File: src/rtl/sync_filter_chan.sv
// sync_filter_chan: one channel of the synchronizer/filter.
//   A STAGES-deep synchronizer chain brings d into the clk domain. A run
//   counter then requires the synchronized level (y) to differ from o for
//   FILTER_LEN consecutive cycles before o follows it. rise/fall are
//   registered and line up with the cycle in which o takes its new value.
// Ports:
//   clk   - clock, all flops on posedge
//   rst   - synchronous active-high reset
//   d     - asynchronous / foreign-domain input bit
//   o     - synchronized, filtered level
//   rise  - one-cycle pulse when o goes 0->1
//   fall  - one-cycle pulse when o goes 1->0
module sync_filter_chan #(
    parameter int   STAGES     = 2,
    parameter int   FILTER_LEN = 1,
    parameter int   CNT_W      = 1,
    parameter logic RESET_VAL  = 1'b0
) (
    input  logic clk,
    input  logic rst,
    input  logic d,
    output logic o,
    output logic rise,
    output logic fall
);

    // Count value at which the pending level is accepted. The counter never
    // exceeds this, so it cannot wrap even when it uses its full width.
    localparam logic [CNT_W-1:0] CNT_LAST = CNT_W'(FILTER_LEN - 1);

    (* ASYNC_REG = "TRUE" *) logic [STAGES-1:0] sync_reg;

    logic [CNT_W-1:0] cnt_reg;
    logic             o_reg;
    logic             rise_reg;
    logic             fall_reg;
    logic             y;

    // Pure flop-to-flop chain: nothing is allowed between stages.
    always_ff @(posedge clk) begin
        if (rst) begin
            sync_reg <= {STAGES{RESET_VAL}};
        end else begin
            sync_reg <= {sync_reg[STAGES-2:0], d};
        end
    end

    assign y = sync_reg[STAGES-1];

    always_ff @(posedge clk) begin
        if (rst) begin
            cnt_reg  <= '0;
            o_reg    <= RESET_VAL;
            rise_reg <= 1'b0;
            fall_reg <= 1'b0;
        end else begin
            rise_reg <= 1'b0;
            fall_reg <= 1'b0;
            if (y == o_reg) begin
                // Any return to the current level abandons a pending change.
                cnt_reg <= '0;
            end else if (cnt_reg == CNT_LAST) begin
                o_reg    <= y;
                cnt_reg  <= '0;
                rise_reg <= y;
                fall_reg <= ~y;
            end else begin
                cnt_reg <= cnt_reg + CNT_W'(1);
            end
        end
    end

    assign o    = o_reg;
    assign rise = rise_reg;
    assign fall = fall_reg;

endmodule

File: src/rtl/sync_filter.sv
// sync_filter: WIDTH independent synchronizer + glitch-filter channels.
//   Each channel is a sync_filter_chan; channels share only clk and rst.
//   A level change held stable on i[n] shows up on o[n] STAGES+FILTER_LEN
//   edges after the first edge that samples it, together with a one-cycle
//   rise[n] or fall[n] pulse.
// Parameters:
//   WIDTH      - number of channels
//   STAGES     - synchronizer depth, 2..4
//   FILTER_LEN - stable cycles required before o follows, 1..65535 (1 = none)
//   RESET_VAL  - per-channel reset level
// Ports:
//   clk        - clock, all flops on posedge
//   rst        - synchronous active-high reset
//   i          - asynchronous / foreign-domain inputs
//   o          - synchronized, filtered levels
//   rise/fall  - one-cycle edge pulses per channel
module sync_filter #(
    parameter int               WIDTH      = 1,
    parameter int               STAGES     = 2,
    parameter int               FILTER_LEN = 1,
    parameter logic [WIDTH-1:0] RESET_VAL  = '0
) (
    input  logic             clk,
    input  logic             rst,
    input  logic [WIDTH-1:0] i,
    output logic [WIDTH-1:0] o,
    output logic [WIDTH-1:0] rise,
    output logic [WIDTH-1:0] fall
);

    // Ceiling log2, evaluated at elaboration for the counter width.
    function automatic int clog2_f(input int value);
        int res;
        int v;
        res = 0;
        v   = value - 1;
        while (v > 0) begin
            res = res + 1;
            v   = v >> 1;
        end
        return res;
    endfunction

    // Counter must hold 0..FILTER_LEN-1; FILTER_LEN+1 keeps FILTER_LEN=1
    // at a legal 1-bit width and gives 16 bits at FILTER_LEN=65535.
    localparam int CNT_W = clog2_f(FILTER_LEN + 1);

    genvar gi;
    generate
        for (gi = 0; gi < WIDTH; gi++) begin : g_chan
            sync_filter_chan #(
                .STAGES     (STAGES),
                .FILTER_LEN (FILTER_LEN),
                .CNT_W      (CNT_W),
                .RESET_VAL  (RESET_VAL[gi])
            ) u_chan (
                .clk  (clk),
                .rst  (rst),
                .d    (i[gi]),
                .o    (o[gi]),
                .rise (rise[gi]),
                .fall (fall[gi])
            );
        end
    endgenerate

endmodule
File: config.mk
export PLATFORM = ihp-sg13g2
export DESIGN_NAME = sync_filter
export DESIGN_NICKNAME = d
export VERILOG_FILES = /design/src/rtl/sync_filter_chan.sv /design/src/rtl/sync_filter.sv
export SDC_FILE = /design/constraint.sdc
export NUM_CORES = 1
export LEC_CHECK = 0
export BUFFER_PORTS_ARGS = -buffer_cell sg13g2_buf_2
export CORE_AREA = 22 22 85 88
export CTS_CLUSTER_SIZE = 4
export DETAILED_ROUTE_END_ITERATION = 10
export DIE_AREA = 0 0 107 110
export GPL_ROUTABILITY_DRIVEN = 0
export SLEW_MARGIN = 25
export SYNTH_ARGS = -nofsm -noshare
export SYNTH_HDL_FRONTEND = slang
export SYNTH_HIERARCHICAL = 1
export SYNTH_SLANG_ARGS = --single-unit
File: constraint.sdc
create_clock -name clk -period 0.8 [get_ports clk]
set_input_delay 0 -clock clk [delete_from_list [all_inputs] [get_ports clk]]
set_output_delay 0 -clock clk [all_outputs]
set_load 0.05 [all_outputs]
# Word level (Yosys, flattened, before mapping)

Index checks and enable logic that the tools add are counted.

Bits in registers: 6
Bits of input ports: 3
Bits in latches: 0
ROM bits: 0
Bits in writable memories: 0
Memories: 0
Word-level logic and storage cells: 13

Bitwise operators: 3
Add/subtract/negate cells: 1
Multiply operators: 0
Order comparisons: 0
Equality and inequality tests: 1
Reduce and logical (&&, ||, !) cells: 3
Mux-type cells: 0
Shifts and indexed selects: 0
Divide/modulo/power cells: 0

Operators with widths:

| cell                               | count |
|---|---|
| OR reduction 3 bit                 | 2 |
| NOT 1 bit                          | 3 |
| AND reduction 2 bit                | 1 |
| adder 1 bit, second input constant | 1 |
| equality test 1 bit                | 1 |

# Longest topological paths before layout

Gate-level depths: netlist of the first run.

Depth in word-level cells: 3
Gate-level depth with buffers: 2
Depth with buffers taken out: 2

# Worst setup path before layout of the first run

Ideal clock, no wire load.

Path kind: register to register
Start: register g_chan[0].u_chan.o_reg
End: register g_chan[0].u_chan.fall_reg
Stages on the path, launching flop included: 3
Slack: 0.151 ns
Library setup time: 0.135 ns
Data arrival time: 0.514 ns
Cells stage by stage: dfrbpq_1 -> inv_2 -> nor4_2

Word-level cells in the longest chain between the ends: 2

RTL lines:

| item                         | line                   | source |
|---|---|---|
| start: declaration           | sync_filter_chan.sv:34 | `logic o_reg;` |
| start signal: assignment     | sync_filter_chan.sv:63 | `o_reg <= y;` |
| equality test 1 bit          | sync_filter_chan.sv:59 | `if (y == o_reg) begin` |
| OR reduction 3 bit (no line) | -                      |  |
| end signal: assignment       | sync_filter_chan.sv:66 | `fall_reg <= ~y;` |
| end: declaration             | sync_filter_chan.sv:36 | `logic fall_reg;` |

No other way between the ends.
A chain may end at the register's enable or synchronous reset.

# Final worst setup path of the first run

Start: register g_chan[0].u_chan.o_reg
End: output port o

RTL lines:

| item             | line              | source |
|---|---|---|
| end: declaration | sync_filter.sv:26 | `output logic [WIDTH-1:0] o,` |

No word-level cell between the ends.

==> PnR_summary.wiki, run 1 <==
{| class="wikitable"
! Metric !! Value
|-
| Status || finished, final reports clean
|-
| Fraction of post-synthesis cell area in the top cell type by area || 0.717
|-
| Maximum level of the CTS H-tree || 1
|-
| Most common library cell in the layout ignoring fill and taps || sg13g2_buf_2
|-
| Maximum clock frequency || 1.83 GHz
|-
| Cell accounting for the most synthesized area || sg13g2_dfrbpq_1
|-
| Number of flip-flops under the largest register name || 2
|-
| Average vias per placed instance || 3.94
|-
| Length of routed wiring on Metal2 || 230 µm
|-
| Clk Tree Root Cell || sg13g2_buf_2
|-
| Yosys warning count || 4
|-
| Total vias in the final route || about 120
|-
| Data arrival time of the critical path || 0.55 ns
|-
| Final-report max-slew violation count || 0
|-
| Register cell area after layout || 294 µm²
|-
| Antenna violations before repair || 0
|-
| Top cells by area, synth || sg13g2_dfrbpq_1 72%, sg13g2_nor4_2 11%, sg13g2_nor2b_1 4.4%, sg13g2_inv_2 3.5%, sg13g2_a21oi_1 2.2%
|-
| Class of the most critical setup path || flop to primary output
|-
| Share of the clock period used by the worst path after layout || 0.682
|-
| Placed Cells || 27
|-
| First DRT Iteration DRCs || 4
|-
| Static leakage || about 220 nW
|-
| Setup repair after global routing missed its margin || no
|-
| Number of buffers added by the clock tree synthesis step || 3
|-
| Overall fraction of global-route tracks in use || 0.00863
|-
| Placeable core region || about 4000 µm²
|-
| Detail-routed net length per standard cell || ~18 µm
|-
| Final Total Pwr || 0.000575 W
|-
| Area taken by multi-input logic gates || slightly below 90 µm²
|-
| Critical path capture point type || primary output
|-
| Hold_ws || 0.0162 ns
|-
| Ratio of total power to cell area || between 1000 and 1500 nW/µm²
|-
| Required time at the endpoint of the critical path || 0.80 ns
|-
| Setup violators final || 0
|-
| Final Skew || 0.000199 ns
|-
| Fraction of final layout cells sized beyond drive strength 1 || 0.387
|-
| Slowest cell delay on critical path || 0.23 ns
|-
| Antenna diodes || 0
|-
| Most used cells in the layout excluding fill and tap cells || 8 x sg13g2_buf_2, 6 x sg13g2_dfrbpq_1, 6 x sg13g2_tiehi
|-
| Longest Clk Path Bufs || 2
|-
| Tightest slew margin relative to the limit || 0.953
|-
| Overflow left after global routing || 0
|-
| Worst-case vdd ir drop || 0.00396 V
|-
| Metal3 wire length || 319 µm
|-
| Depth of the most critical reg-to-reg path || 2
|-
| Die Outline Area || 11800 µm²
|-
| Post-synthesis sequential element count || 6
|-
| Nets || 36
|-
| Number of buffers inserted by hold repair at cts || 1
|-
| Max-fanout violation count || 0
|-
| Clock-pin slew reported for the worst setup and hold paths after clock tree synthesis || 0.03 ns
|-
| Critical path buffers and inverters || 1
|-
| Number of input and output port buffers inserted || 5
|-
| Largest driver fanout on the critical path || 4
|-
| Crit path depth || 1
|-
| Maxcap violations || 0
|-
| Die extent in x || approximately 110 µm
|-
| Global-route wire length before repair || 799 µm
|-
| Kind of cell adding the most delay to the critical path || flip-flops
|-
| Effective utilization at floorplan || 0.101
|-
| Well tap count || 0
|-
| Clock latency of the later-clocked register in the worst-skew pair || about 0.14 ns
|-
| Die height || 110 µm
|-
| Cells after Synth || 17
|-
| Critical Path Start Type || flop
|-
| TritonCTS clock tree || built
|-
| Post-route ant nets || 0
|-
| Final Instance Count excl. Fillers || 31
|-
| TritonCTS sink count || 6
|-
| Residual DRC count || 0
|-
| Cell breakdown of the critical path || buf_2
|-
| Worst hold path class || input port to flop
|-
| Max stage delay cell, worst path || sg13g2_dfrbpq_1
|-
| Final wirelength || 550 µm
|-
| Post-synthesis instance area || 410 µm²
|-
| Transition time at the pin with the least slew margin || 0.117 ns
|-
| Min cycle time layout || about 0.55 ns
|-
| Post-route cell area || 535 µm²
|-
| Cell count of the worst hold path || 2
|-
| Number of global-route vias before repair || between 100 and 150
|-
| Boundary pin count || 6
|-
| Area growth from synthesis to layout || 30.5%
|-
| Post-place instance area || approximately 490 µm²
|-
| Average instance area after synthesis || ~24 µm²
|-
| Final-layout fill cell count || slightly above 300
|-
| Post-cts gate resize count || 0
|-
| Hold Fails Final Rpt || 0
|-
| Distinct cells, synth || 9
|-
| Setup TNS || 0 ns
|-
| Total setup buffers inserted after CTS || 0
|-
| Count of TritonRoute iterations in the first routing pass || 2
|-
| Detail Route Metal4 WL || 0 µm
|-
| Count of standard-cell rows || 17
|-
| Register area share after synthesis || 0.717
|-
| Largest net degree at the start of global routing || 6
|}
==> Yosys cell counts, drive strengths merged <==
library cell and n:
dfrbpq 6, inv 2, nor2b 2, nor4 2, a21oi 1, nand2 1
nand2b 1, tiehi 1, tielo 1
==> layout make-up <==
cell class / count / area share
multi-input combinational: 7 / 0.163
sequential: 6 / 0.549
tie: 7 / 0.0949
clock buffer: 3 / 0.0508
inverter: 2 / 0.0271
timing repair buffer: 6 / 0.115
==> routing by layer <==
| layer | share of wire | global-route usage | vias to the layer above |
|---|---|---|---|
| Metal1 | - | - | 79 |
| Metal2 | 0.42 | 0.0143 | 43 |
| Metal3 | 0.58 | 0.0194 | 0 |
| Metal4 | 0 | 0 | 0 |
| Metal5 | 0 | 0 | - |
==> logic make-up after synthesis <==
family / share of synthesized area
buffers and inverters: 0.0354
AND/OR/NAND/NOR: 0.190
flip-flops: 0.717
AO/OA/AOI/OAI: 0.0221
other: 0.0354
==> final timing paths <==
| check | startpoint | slack, ns | to |
|---|---|---|---|
| setup reg to reg | g_chan[0].u_chan/o | 0.27 | g_chan[0].u_chan/fall |
| hold reg to reg | g_chan[0].u_chan/sync_reg[0] | 0.26 | g_chan[0].u_chan/sync_reg[1] |
| hold / removal | rst | 0.02 | g_chan[0].u_chan/sync_reg[0] |
| setup / recovery | g_chan[0].u_chan/o | 0.25 | o |
==> stage by stage <==
stage / util / worst slack, ns
floorplan: - / 0.151
global placement: 0.122 / 0.300
detailed placement: 0.122 / 0.273
CTS: 0.132 / 0.240
global route: 0.132 / 0.218
finish: 0.132 / 0.255
==> power by group <==
group	internal, W	switching, W
registers	0.000414	0.00000425
logic	0.0000105	0.0000123
clock network	0.0000734	0.0000606
total	0.000498	0.0000771
Power figures use the tool's default switching activity.
==> inputs of run 2 (changes only) <==
Settings changed: ABC_AREA set to 1.
==> run 2 against run 1 <==
  * Core utilization about the same
  * Synthesized cell count up 24%
  * Wire length up 4.9%
  * Sequential share of layout area down 0.19 points
  * Worst hold slack worse by 0.0046 ns
  * Die area unchanged
  * Critical path depth up 2
  * Clock-buffer cell count unchanged
  * Synthesized area up 0.44%
  * Fmax up 4.2%
  * First-iteration DRC count rose to 4.5 times the previous value
  * Largest cell class unchanged
==> PnR_summary.wiki, run 2 <==
{| class="wikitable"
! Metric !! Value
|-
| Most used cells in the layout excluding fill and tap cells || 8 x sg13g2_buf_2, 6 x sg13g2_dfrbpq_1, 6 x sg13g2_tiehi
|-
| Metal3 wire length || between 300 and 400 µm
|-
| Count of TritonRoute iterations in the first routing pass || 2
|-
| Length of routed wiring on Metal2 || 234 µm
|-
| Class of the most critical setup path || flop to flop
|-
| Required time at the endpoint of the critical path || 0.82 ns
|-
| Die height || between 100 and 150 µm
|-
| Post-cts gate resize count || 0
|-
| Post-route ant nets || 0
|-
| Largest net degree at the start of global routing || 6
|-
| Hpwl dp || 456 µm
|-
| Worst setup slack before clock tree synthesis || 0.288 ns
|-
| Maximum clock frequency || 1.91 GHz
|-
| Maximum level of the CTS H-tree || 1
|-
| Clock-pin slew reported for the worst setup and hold paths after clock tree synthesis || approximately 0.040 ns
|-
| Ratio of total power to cell area || 1070 nW/µm²
|-
| Setup repair after global routing missed its margin || no
|-
| Average instance area after synthesis || around 20 µm²
|-
| Depth of the most critical reg-to-reg path || 3
|-
| Critical path capture point type || flop
|-
| Cells after Synth || 21
|-
| Hold_ws || roughly 0.012 ns
|-
| Area growth from synthesis to layout || 30.4%
|-
| Detail Route Metal4 WL || 0 µm
|-
| Final Total Pwr || 0.000576 W
|-
| Worst-case vdd ir drop || 0.00266 V
|-
| Global-route wire length before repair || between 800 and 900 µm
|-
| Hold Fails Final Rpt || 0
|-
| Critical Path Start Type || flop
|-
| Residual DRC count || 0
|-
| Overall fraction of global-route tracks in use || 0.00845
|-
| Total vias in the final route || 144
|-
| Clock latency of the later-clocked register in the worst-skew pair || 0.14 ns
|-
| Register area share after synthesis || 0.714
|-
| TritonCTS clock tree || built
|-
| Worst hold path class || input port to flop
|-
| Count of standard-cell rows || 17
|-
| Final Skew || ~0.00026 ns
|-
| Boundary pin count || 6
|-
| Well tap count || 0
|-
| Post-synthesis sequential element count || 6
|-
| Post-synthesis instance area || 412 µm²
|-
| Fraction of post-synthesis cell area in the top cell type by area || 0.714
|-
| Effective utilization at floorplan || 0.102
|-
| Min cycle time layout || about 0.52 ns
|-
| TritonCTS sink count || 6
|-
| Average vias per placed instance || 4.11
|-
| Maxcap violations || 0
|-
| Number of flip-flops under the largest register name || 2
|-
| Longest Clk Path Bufs || 2
|-
| Most numerous cell in the Yosys netlist || sg13g2_dfrbpq_1
|-
| Static leakage || 219 nW
|-
| Data arrival time of the critical path || 0.55 ns
|-
| Top cells by area, synth || sg13g2_dfrbpq_1 71%, sg13g2_nand2_1 7.0%, sg13g2_inv_2 5.3%, sg13g2_nor2b_1 4.4%, sg13g2_nand4_1 2.6%
|-
| Antenna diodes || 0
|-
| Number of global-route vias before repair || ~150
|-
| Number of input and output port buffers inserted || 5
|-
| Cell accounting for the most synthesized area || sg13g2_dfrbpq_1
|-
| List of most frequent post-synthesis cells || 6 x sg13g2_dfrbpq_1, 4 x sg13g2_nand2_1, 3 x sg13g2_inv_2, 2 x sg13g2_nor2b_1
|-
| Transition time at the pin with the least slew margin || 0.115 ns
|-
| Final setup margin || 0.277 ns
|-
| Tightest slew margin relative to the limit || 0.954
|-
| Final-layout fill cell count || 309
|-
| Status || finished, final reports clean
|-
| Overflow left after global routing || 0
|-
| Most common library cell in the layout ignoring fill and taps || sg13g2_buf_2
|-
| Final-report max-slew violation count || 0
|-
| Cell count of the worst hold path || 2
|-
| Setup TNS || 0 ns
|-
| Detail-routed net length per standard cell || 16.5 µm
|-
| Number of buffers added by the clock tree synthesis step || 3
|-
| Distinct cells, synth || 10
|-
| Fraction of final layout cells sized beyond drive strength 1 || 0.314
|-
| Setup violators final || 0
|-
| Share of the clock period used by the worst path after layout || 0.654
|-
| Nets || 40
|-
| Yosys warning count || 4
|-
| Largest driver fanout on the critical path || 3
|-
| Most common flop cell mapped by yosys || sg13g2_dfrbpq_1
|-
| Antenna violations before repair || 0
|-
| Die extent in x || 107 µm
|-
| Clk Tree Root Cell || sg13g2_buf_2
|-
| Final wirelength || 577 µm
|-
| First DRT Iteration DRCs || 18
|-
| Die Outline Area || roughly 12000 µm²
|-
| Placeable core region || roughly 4000 µm²
|-
| Max-fanout violation count || 0
|}
[run 2: logic make-up (layout without fill, tap and decap cells)]
group,after synthesis,count (layout),synth area share
AND/OR/NAND/NOR,9,9,0.185
other,2,7,0.0352
buffers and inverters,4,13,0.0661
flip-flops,6,6,0.714
[run 2: per-stage QoR]
stage                     cell area [µm²]   util  cells
final                                 537  0.133     35
after global routing                  537  0.133     35
after CTS                             537  0.133     35
after detailed placement              494  0.122     31
after global placement                494  0.122     31
after floorplan                       448      -     26
[run 2: per-layer routing]
layer / up-vias / GRT usage / part of all wire
Metal1: 88 / - / -
Metal2: 56 / 0.0143 / 0.41
Metal3: 0 / 0.0188 / 0.59
Metal4: 0 / 0 / 0
Metal5: - / 0 / 0
[run 2: layout make-up]
cell class | count | area (µm²) | area share
clock buffers | 3 | 27.2 | 0.0507
inverters | 4 | 27.2 | 0.0507
flip-flops and latches | 6 | 294 | 0.547
repair buffers | 6 | 61.7 | 0.115
multi-input cells | 9 | 76.2 | 0.142
tie cells | 7 | 50.8 | 0.0946
[run 2: worst max-delay path, stage by stage (launching register included)]
cell,delay [ns]
sg13g2_dfrbpq_1,0.19
sg13g2_inv_2,0.04
sg13g2_nand4_1,0.11
sg13g2_nand2_1,0.06
[run 2: power breakdown]
group,internal [W],switching [W]
registers,0.000414,0.00000293
clock network,0.0000734,0.0000619
logic,0.0000102,0.0000135
[run 2: worst paths after layout]
check | from | to | slack, ns
hold reg to reg | g_chan[0].u_chan/sync_reg[0] | g_chan[0].u_chan/sync_reg[1] | 0.26
hold / removal | rst | g_chan[0].u_chan/sync_reg[0] | 0.01
setup reg to reg | g_chan[0].u_chan/o | g_chan[0].u_chan/o | 0.28
setup / recovery | g_chan[0].u_chan/o | g_chan[0].u_chan/o | 0.28
[run 2: repair_timing]
action                                  CTS  global route
hold endpoints to repair                  1             0
endpoints found under the setup margin    0             0
hold buffers                              1             0
setup buffers                             0             0
